==> src/rtl/haar_database_streamer.sv <==
// Streams one cascade stage's Haar database from ROM, tagging each word with tree/classifier/word indices and end markers.
// Latency: start sampled at edge N, first o_valid at edge N+3, then TOTAL_WORDS back-to-back words, end_database one cycle later.
// No backpressure: the consumer takes one word per cycle; i_abort kills the stream immediately, reset wins over everything.
module haar_database_streamer #(
  parameter int DATA_WIDTH_12  = 12,
  parameter int ADDR_WIDTH     = 12,
  parameter int TREE_WORDS     = 18,
  parameter int NUM_TREE       = 3,
  parameter int NUM_CLASSIFIER = 9
) (
  input  logic                     clk,
  input  logic                     reset,
  input  logic                     i_start,
  input  logic                     i_abort,
  input  logic [ADDR_WIDTH-1:0]    i_base_addr,
  output logic [ADDR_WIDTH-1:0]    o_rom_addr,
  input  logic [DATA_WIDTH_12-1:0] i_rom_data,
  output logic [DATA_WIDTH_12-1:0] o_data,
  output logic                     o_valid,
  output logic [DATA_WIDTH_12-1:0] o_index_tree,
  output logic [DATA_WIDTH_12-1:0] o_index_classifier,
  output logic [DATA_WIDTH_12-1:0] o_index_database,
  output logic                     o_end_tree,
  output logic                     o_end_single_classifier,
  output logic                     o_end_all_classifier,
  output logic                     o_end_database,
  output logic                     o_busy
);

  localparam int TOTAL_WORDS = TREE_WORDS * NUM_TREE * NUM_CLASSIFIER;
  localparam logic [DATA_WIDTH_12-1:0] W_LAST = DATA_WIDTH_12'(TREE_WORDS - 1);
  localparam logic [DATA_WIDTH_12-1:0] T_LAST = DATA_WIDTH_12'(NUM_TREE - 1);
  localparam logic [DATA_WIDTH_12-1:0] C_LAST = DATA_WIDTH_12'(NUM_CLASSIFIER - 1);
  localparam logic [DATA_WIDTH_12-1:0] K_LAST = DATA_WIDTH_12'(TOTAL_WORDS - 1);
  localparam logic [DATA_WIDTH_12-1:0] ONE    = DATA_WIDTH_12'(1);
  localparam logic [ADDR_WIDTH-1:0]    A_ONE  = ADDR_WIDTH'(1);

  typedef enum logic [1:0] {IDLE, FETCH, STREAM, FINISH} state_t;

  state_t state;
  state_t state_nxt;

  logic [ADDR_WIDTH-1:0]    addr;      // next ROM address to issue
  logic                     addr_vld;  // o_rom_addr holds a real request
  logic                     data_vld;  // i_rom_data answers a real request
  logic [DATA_WIDTH_12-1:0] w;         // word within tree
  logic [DATA_WIDTH_12-1:0] t;         // tree within classifier
  logic [DATA_WIDTH_12-1:0] c;         // classifier within stage
  logic [DATA_WIDTH_12-1:0] k;         // word within stage
  logic                     take;
  logic                     last;
  logic                     abort;

  // ROM data lags the address by one cycle, so words are captured only once data_vld is up
  assign take  = (state == STREAM) && data_vld;
  assign last  = take && (k == K_LAST);
  assign abort = i_abort && (state != IDLE);

  // state register
  always_ff @(posedge clk) begin
    if (reset) state <= IDLE;
    else       state <= state_nxt;
  end

  // next-state: abort from any busy state returns to IDLE, start only honoured in IDLE
  always_comb begin
    state_nxt = state;
    case (state)
      IDLE:    if (i_start) state_nxt = FETCH;
      FETCH:   state_nxt = abort ? IDLE : STREAM;
      STREAM:  begin
        if (abort)     state_nxt = IDLE;
        else if (last) state_nxt = FINISH;
      end
      FINISH:  state_nxt = IDLE;
      default: state_nxt = IDLE;
    endcase
  end

  // address issue, word capture, counters and markers
  always_ff @(posedge clk) begin
    if (reset || abort) begin
      addr                    <= '0;
      addr_vld                <= 1'b0;
      data_vld                <= 1'b0;
      w                       <= '0;
      t                       <= '0;
      c                       <= '0;
      k                       <= '0;
      o_rom_addr              <= '0;
      o_data                  <= '0;
      o_valid                 <= 1'b0;
      o_index_tree            <= '0;
      o_index_classifier      <= '0;
      o_index_database        <= '0;
      o_end_tree              <= 1'b0;
      o_end_single_classifier <= 1'b0;
      o_end_all_classifier    <= 1'b0;
      o_end_database          <= 1'b0;
      o_busy                  <= 1'b0;
    end else begin
      o_end_database <= 1'b0;
      case (state)
        IDLE: begin
          if (i_start) begin
            addr   <= i_base_addr;
            o_busy <= 1'b1;
            w      <= '0;
            t      <= '0;
            c      <= '0;
            k      <= '0;
          end
        end
        FETCH: begin
          o_rom_addr <= addr;
          addr       <= addr + A_ONE;
          addr_vld   <= 1'b1;
        end
        STREAM: begin
          o_rom_addr <= addr;
          addr       <= addr + A_ONE;
          data_vld   <= addr_vld;
          if (take) begin
            o_valid                 <= 1'b1;
            o_data                  <= i_rom_data;
            o_index_tree            <= t;
            o_index_classifier      <= c;
            o_index_database        <= k;
            o_end_tree              <= (w == W_LAST);
            o_end_single_classifier <= (w == W_LAST) && (t == T_LAST);
            o_end_all_classifier    <= (w == W_LAST) && (t == T_LAST) && (c == C_LAST);
            k                       <= k + ONE;
            if (w == W_LAST) begin
              w <= '0;
              if (t == T_LAST) begin
                t <= '0;
                c <= c + ONE;
              end else begin
                t <= t + ONE;
              end
            end else begin
              w <= w + ONE;
            end
          end
        end
        FINISH: begin
          addr_vld                <= 1'b0;
          data_vld                <= 1'b0;
          o_data                  <= '0;
          o_valid                 <= 1'b0;
          o_index_tree            <= '0;
          o_index_classifier      <= '0;
          o_index_database        <= '0;
          o_end_tree              <= 1'b0;
          o_end_single_classifier <= 1'b0;
          o_end_all_classifier    <= 1'b0;
          o_end_database          <= 1'b1;
          o_busy                  <= 1'b0;
        end
        default: ;
      endcase
    end
  end

endmodule

==> config.mk <==
export PLATFORM = ihp-sg13g2
export DESIGN_NAME = haar_database_streamer
export DESIGN_NICKNAME = d
export VERILOG_FILES = /design/src/rtl/haar_database_streamer.sv
export SDC_FILE = /design/constraint.sdc
export NUM_CORES = 1
export LEC_CHECK = 0
export ABC_AREA = 0
export ABC_CLOCK_PERIOD_IN_PS = 1900
export CAP_MARGIN = 20
export CORE_MARGIN = 24
export CORE_UTILIZATION = 54
export CTS_BUF_LIST = sg13g2_buf_8
export DETAILED_ROUTE_END_ITERATION = 12
export DONT_BUFFER_PORTS = 1
export GPL_TIMING_DRIVEN = 1
export PLACE_DENSITY = 0.76
export SYNTH_ARGS = -nofsm -noshare
export SYNTH_HDL_FRONTEND = slang
export SYNTH_SLANG_ARGS = --single-unit
export TNS_END_PERCENT = 30
==> constraint.sdc <==
create_clock -name clk -period 1.9 [get_ports clk]
set_input_delay 0.19 -clock clk [delete_from_list [all_inputs] [get_ports clk]]
set_output_delay 0.19 -clock clk [all_outputs]
set_load 0.01 [all_outputs]
==> results of run 1 <==
==> area by class of cell <==
cell class                      count  area, um2
Fill cell                        1016       7250
Sequential cell                   130       6370
Multi-Input combinational cell    476       4650
Clock buffer                       49       1160
Tie cell                          130        943
Timing Repair Buffer               65        535
Inverter                           21        120
Clock inverter                      2       10.9
==> worst max-delay path by stage <==
stage                     startpoint   end  cells after the start
after floorplan                 t[0]  c[9]                      8
after global placement      state[1]  c[9]                      6
after detailed placement    state[1]  t[8]                      7
after CTS                   state[1]  t[8]                      7
after global routing        state[1]  t[8]                      7
final                       state[1]  t[8]                      7
==> sequential cells by signal, summed over array words and instances, names as in the netlist <==
name and cells:
o_index_tree 12, o_index_classifier 12, w 12, o_rom_addr 12
state 2, o_data 12, addr_vld 1, data_vld 1
o_valid 1, k 12, o_index_database 12, o_busy 1
o_end_all_classifier 1, o_end_tree 1, t 12, c 12
o_end_database 1, o_end_single_classifier 1, addr 12
==> cell families after synthesis <==
group                  after synthesis  share of synthesized area, %
XOR/XNOR                            21                          2.62
AND/OR/NAND/NOR                    298                          22.8
buffers and inverters               85                          5.33
multiplexers                         6                         0.935
other                                1                        0.0623
flip-flops                         130                          54.7
AO/OA/AOI/OAI                      151                          13.6
==> layout by cell type, fill, tap and decap left out, drive strengths merged, types with 5 or more instances in the layout <==
cell type | netlist | final
nand2b | 8 | 8
xnor2 | 7 | 7
nor3 | 9 | 9
tiehi | 1 | 130
dlygate4sd3 | 0 | 5
nor2 | 103 | 103
mux2 | 6 | 6
dfrbpq | 130 | 130
buf | 64 | 109
nand2 | 62 | 62
a21oi | 44 | 44
nand4 | 16 | 16
and2 | 17 | 17
xor2 | 14 | 14
nand3 | 25 | 25
nor4 | 13 | 13
a21o | 6 | 6
a22oi | 53 | 53
or3 | 8 | 8
and3 | 14 | 14
a221oi | 14 | 14
and4 | 9 | 9
o21ai | 34 | 34
inv | 21 | 23
==> where the power goes <==
group          total (uW)  internal (uW)  switching, uW
sequential           3790           3760           30.1
combinational         227           65.5            161
clock                2780           1880            898
total                6800           5710           1090
==> repair_timing <==
| action | CTS | global route |
|---|---|---|
| endpoints found under the setup margin | 0 | 0 |
| hold endpoints to repair | 3 | 2 |
| hold buffers | 3 | 2 |
| resized for setup | 0 | 0 |
==> per-stage QoR <==
stage	setup slack, ps	instance area [um2]	hold slack [ps]	instances
2_1_floorplan	630	12600	248	821
3_3_place_gp	446	12500	255	817
3_5_place_dp	326	12500	256	817
4_1_cts	316	13700	4.89	871
5_1_grt	164	13800	-0.642	873
6_report	305	13800	24.1	873
==> layer usage <==
layer / vias up / part of all wire (%)
Metal1: 2767 / -
Metal2: 2522 / 53
Metal3: 168 / 43
Metal4: 4 / 4.5
Metal5: - / 0.10
==> critical path: stages, from the launching register on <==
cell and delay [ps]:
dfrbpq_1 250, buf_1 180, or2_1 200, a21o_1 200, buf_1 140, buf_1 190, buf_1 200, a221oi_1 80
==> summary.md, run 1 <==
| Metric | Value |
|---|---|
| Outcome | `finished with violations` |
| Failing checks | `fanout limit` |
| Chip Width | `195 um` |
| Fin crit share | `83.9%` |
| Synth Warn # | `1` |
| Worst-margin pin slew | `429 ps` |
| FF-to-FF Start | `state[1]` |
| Pins Over Slew Limit | `0` |
| Initial antenna violation count | `0` |
| Fmax | `627 MHz` |
| Setup bufs post-CTS | `0` |
| CP max FO | `8` |
| Core Region | `21000 um2` |
| CTS tree | `built` |
| Post-route setup TNS | `0 ps` |
| Min-Delay Startpoint | `i_rom_data[4]` |
| Vias | `5461` |
| WS Path Type | `reg -> reg` |
| Grt ovf | `0` |
| Detail Route Antenna Nets | `0` |
| RSZ-0062 raised after global routing | `false` |
| GRT Metal3 Usage | `12.7%` |
| Reg2reg path depth | `7` |
| Max-fanout violation count | `1` |
| Boundary Pins | `94` |
| Largest net degree at the start of global routing | `17` |
| Reg2reg setup slack | `310 ps` |
| Max_slew headroom | `82.9%` |
| Metal3 Wirelength | `10200 um` |
| Drt drc | `0` |
| Final clock skew | `6.22 ps` |
| Worst Hold End | `o_data[4]` |
| Power, Total | `6800 uW` |
| Clock slew at reported path FFs | `20 ps` |
| 1st-pass router iterations | `5` |
| Hold Violations, Final | `0` |
| Drt wl/cell | `27.4 um` |
| CP Capture Type | `flop` |
| Synth Instances | `692` |
| Worst Hold Class | `in -> reg` |
| GR Util Metal4 | `0.218%` |
| Most frequent cell after synthesis | `dfrbpq_1` |
| Reg2reg end | `t[8]` |
| Crit path launch type | `flop` |
| Total track usage | `8.42%` |
| Metal2 wire length | `12600 um` |
| Initial Util | `55.4%` |
| CTS sink count | `130` |
| Power per cell area | `493 nW/um2` |
| Tapcells | `0` |
| Detailed Place HPWL | `18100 um` |
| CTS buffer count | `49` |
| Area leader, netlist | `dfrbpq_1` |
| Hold path cells | `2` |
| Seq/Total Area, Yosys | `54.7%` |
| Diodes inserted | `0` |
| #FFs+latches synth | `130` |
| Drt total wl | `23900 um` |
| Port bufs | `0` |
| Vias/cell | `6.26` |
| Row count | `38` |
| Maximum VDD drop | `4.85 mV` |
| Layout area overhead | `18.4%` |
| Metal4 WL | `1080 um` |
| Final min period | `1590 ps` |
| Final core utilization | `65.5%` |
| Placer congestion estimate | `0.486` |
| Dominant synthesized flop cell | `dfrbpq_1` |
| Worst-skew pair later-pin latency | `300 ps` |
| Global Route Metal2 Usage | `21.7%` |
| Synth area leaders | `dfrbpq_1, nor2_1, a22oi_1` |
| Synth cell types | `36` |
| GRT busiest layer | `Metal2` |
| CTS H-tree lvls | `5` |
| LEAKAGE | `0.526 uW` |
| DIE HEIGHT | `195 um` |
| Syn Area/Cell | `16.8 um2` |
| Initial DRC Count | `424` |
| CP Data Arrival Time | `1740 ps` |
| Share of cells above drive strength 1 | `6.99%` |
| Critical path required time | `2050 ps` |
| Global-route wire length before repair | `37400 um` |
| Post-synth top area share | `54.7%` |
| Setup violators final | `0` |
| CTS max path bufs | `3` |
| Post-Synthesis Cell Area | `11600 um2` |
| Vias in the first global route | `5402` |
| Die ar. | `38000 um2` |
| NumNets Final | `901` |
| Most frequent cells after synthesis | `dfrbpq_1, nor2_1, nand2_1` |
| Maxcap violations | `0` |
| CTS Root Cell | `buf_8` |
(Power assumes the default switching activity.)
==> run 2, diff against run 1 <==
--- a/config.mk
+++ b/config.mk
@@ -6,7 +6,7 @@
 export NUM_CORES = 1
 export LEC_CHECK = 0
 export ABC_AREA = 0
-export ABC_CLOCK_PERIOD_IN_PS = 1900
+export ABC_CLOCK_PERIOD_IN_PS = 1500
 export CAP_MARGIN = 20
 export CORE_MARGIN = 24
 export CORE_UTILIZATION = 54
==> constraint.sdc (replaced) <==
create_clock -name clk -period 1.5 [get_ports clk]
set_input_delay 0.15 -clock clk [delete_from_list [all_inputs] [get_ports clk]]
set_output_delay 0.15 -clock clk [all_outputs]
set_load 0.01 [all_outputs]
==> run 2 against run 1 <==
  * The flow still finishes with violations (fanout limit)
  * Utilization is 1.4 points higher
  * Setup slack worse by 210 ps
  * Register-to-register slack worse by 210 ps
  * Non-clock buffer count is 26 higher
  * Cell count is 3.0% higher
  * Sequential power is 27% higher
  * Sequential share of layout area is 0.97 points lower
  * Global-route usage is 0.13 points higher
  * Die area stayed put
  * Critical path type unchanged
  * Highest routed layer is now Metal4
==> summary.md, run 2 (synthesis gave the netlist of run 1 again) <==
| Metric | Value |
|---|---|
| Vias | `5650 (was 5461)` |
| Die ar. | `38000 um2 (unchanged)` |
| Worst hold margin | `23.5 ps (was 24.1 ps)` |
| Chip Width | `195 um (unchanged)` |
| CP peak stage delay | `210 ps (was 250 ps)` |
| CTS H-tree lvls | `5 (unchanged)` |
| Drt drc | `0 (unchanged)` |
| Final clock skew | `8.16 ps (was 6.22 ps)` |
| Top sig layer | `Metal4 (was Metal5)` |
| CP Data Arrival Time | `1580 ps (was 1740 ps)` |
| Clock slew at reported path FFs | `20 ps (about the same)` |
| Crit path launch type | `flop (unchanged)` |
| Setup violators final | `0 (unchanged)` |
| CP top delay family | `buffers and inverters (unchanged)` |
| Fmax | `712 MHz (was 627 MHz)` |
| Most used cell, CP | `buf_1 (unchanged)` |
| Outcome | `finished with violations (unchanged)` |
| Total track usage | `8.54% (was 8.42%)` |
| Failing checks | `fanout limit (unchanged)` |
| Max-fanout violation count | `1 (unchanged)` |
| Drt total wl | `24400 um (was 23900 um)` |
| DIE HEIGHT | `195 um (unchanged)` |
| Metal3 Wirelength | `10100 um (was 10200 um)` |
| CTS max path bufs | `3 (unchanged)` |
| Worst path buffer plus inverter count | `3 (was 4)` |
| Non-Filler Cell Area, Final | `14100 um2 (was 13800 um2)` |
| Grt ovf | `0 (unchanged)` |
| CTS Root Cell | `buf_8 (unchanged)` |
| 1st-pass router iterations | `5 (unchanged)` |
| Worst-path cell chain | `buf_1, nand2b_1, buf_1, a21o_1, buf_1, a21o_1, a21oi_1 (was buf_1, or2_1, a21o_1, buf_1, buf_1, buf_1, a221oi_1)` |
| Maxcap violations | `0 (unchanged)` |
| Vias in the first global route | `5537 (was 5402)` |
| Layout area overhead | `20.9% (was 18.4%)` |
| Diodes inserted | `0 (unchanged)` |
| Global-route wire length before repair | `37800 um (was 37400 um)` |
| Pins Over Slew Limit | `0 (unchanged)` |
| Initial Util | `55.4% (unchanged)` |
| LEAKAGE | `0.512 uW (was 0.526 uW)` |
| Row count | `38 (unchanged)` |
| Largest net degree at the start of global routing | `17 (unchanged)` |
| Detail Route Antenna Nets | `0 (unchanged)` |
| CP max FO | `8 (unchanged)` |
| Commonest non-fill, non-tap cells in the layout | `dfrbpq_1, tiehi, nor2_1 (unchanged)` |
| CTS sink count | `130 (unchanged)` |
| Post-route setup TNS | `0 ps (unchanged)` |
| Detailed Place HPWL | `18300 um (was 18100 um)` |
| Initial antenna violation count | `0 (unchanged)` |
| Post-DP Area | `12600 um2 (was 12500 um2)` |
| Fin crit share | `93.6% (was 83.9%)` |
| Slowest stage cell, crit path | `a21o_1 (was dfrbpq_1)` |
| CTS buffer count | `49 (unchanged)` |
| Worst-skew pair later-pin latency | `310 ps (was 300 ps)` |
| Maximum VDD drop | `7.83 mV (was 4.85 mV)` |
| Fillers | `990 (was 1016)` |
| Core Region | `21000 um2 (unchanged)` |
| Power per cell area | `615 nW/um2 (was 493 nW/um2)` |
| Metal4 WL | `1420 um (was 1080 um)` |
| Port bufs | `0 (unchanged)` |
| Worst Hold Class | `in -> reg (unchanged)` |
| Metal2 wire length | `12900 um (was 12600 um)` |
| Initial DRC Count | `363 (was 424)` |
| Tapcells | `0 (unchanged)` |
| CP Capture Type | `flop (unchanged)` |
| Placer congestion estimate | `0.484 (was 0.486)` |
| Drt wl/cell | `27.2 um (was 27.4 um)` |
| Worst-margin pin slew | `383 ps (was 429 ps)` |
| Power, Total | `8660 uW (was 6800 uW)` |
| Max_slew headroom | `84.7% (was 82.9%)` |
| Critical path required time | `1680 ps (was 2050 ps)` |
| CTS tree | `built (unchanged)` |
| NumNets Final | `927 (was 901)` |
| Share of cells above drive strength 1 | `7.79% (was 6.99%)` |
| WS Path Type | `reg -> reg (unchanged)` |
| Hold Violations, Final | `0 (unchanged)` |
| Final min period | `1400 ps (was 1590 ps)` |
| Vias/cell | `6.28 (was 6.26)` |
| RSZ-0062 raised after global routing | `true (was false)` |
| Boundary Pins | `94 (unchanged)` |
## run 2: final timing paths
path,startpoint,endpoint,slack [ps],depth (start not counted)
worst max-delay path,state[1],t[4],100,7
worst min-delay path,i_start,state[0],20,2
worst max register to register,state[1],t[4],100,7
worst min register to register,addr_vld,addr_vld,310,2
## run 2: per-layer routing
layer	track usage [%]	vias up
Metal1	-	2814
Metal2	22.4	2592
Metal3	12.5	244
Metal4	0.516	0
Metal5	0	-
## run 2: repair_timing
item,4_1_cts,5_1_grt
endpoints found under the hold margin,18,0
gates resized for setup,0,3
hold buffers,16,0
endpoints found under the setup margin,0,22
setup buffers,0,1
## run 2: layout make-up
| type | instances | area, um2 | share of cell area (%) |
|---|---|---|---|
| Sequential cell | 130 | 6370 | 45.2 |
| Clock buffer | 49 | 1160 | 8.21 |
| Inverter | 21 | 120 | 0.851 |
| Tie cell | 130 | 943 | 6.70 |
| Timing Repair Buffer | 91 | 829 | 5.89 |
| Clock inverter | 2 | 10.9 | 0.0773 |
| Multi-Input combinational cell | 476 | 4650 | 33.0 |
## run 2: where the power goes
part           total, uW  internal (uW)  switching [uW]
Sequential          4800           4760            38.6
Combinational        320            108             212
Clock               3530           2390            1150
## run 2: through the flow
step / setup slack [ps] / util [%] / cells
after detailed placement: 114 / 60.1 / 831
after CTS: 88.8 / 66.9 / 898
after global placement: 127 / 60.1 / 831
final: 95.5 / 66.9 / 899
after floorplan: 230 / - / 821
after global routing: -22.4 / 66.9 / 899
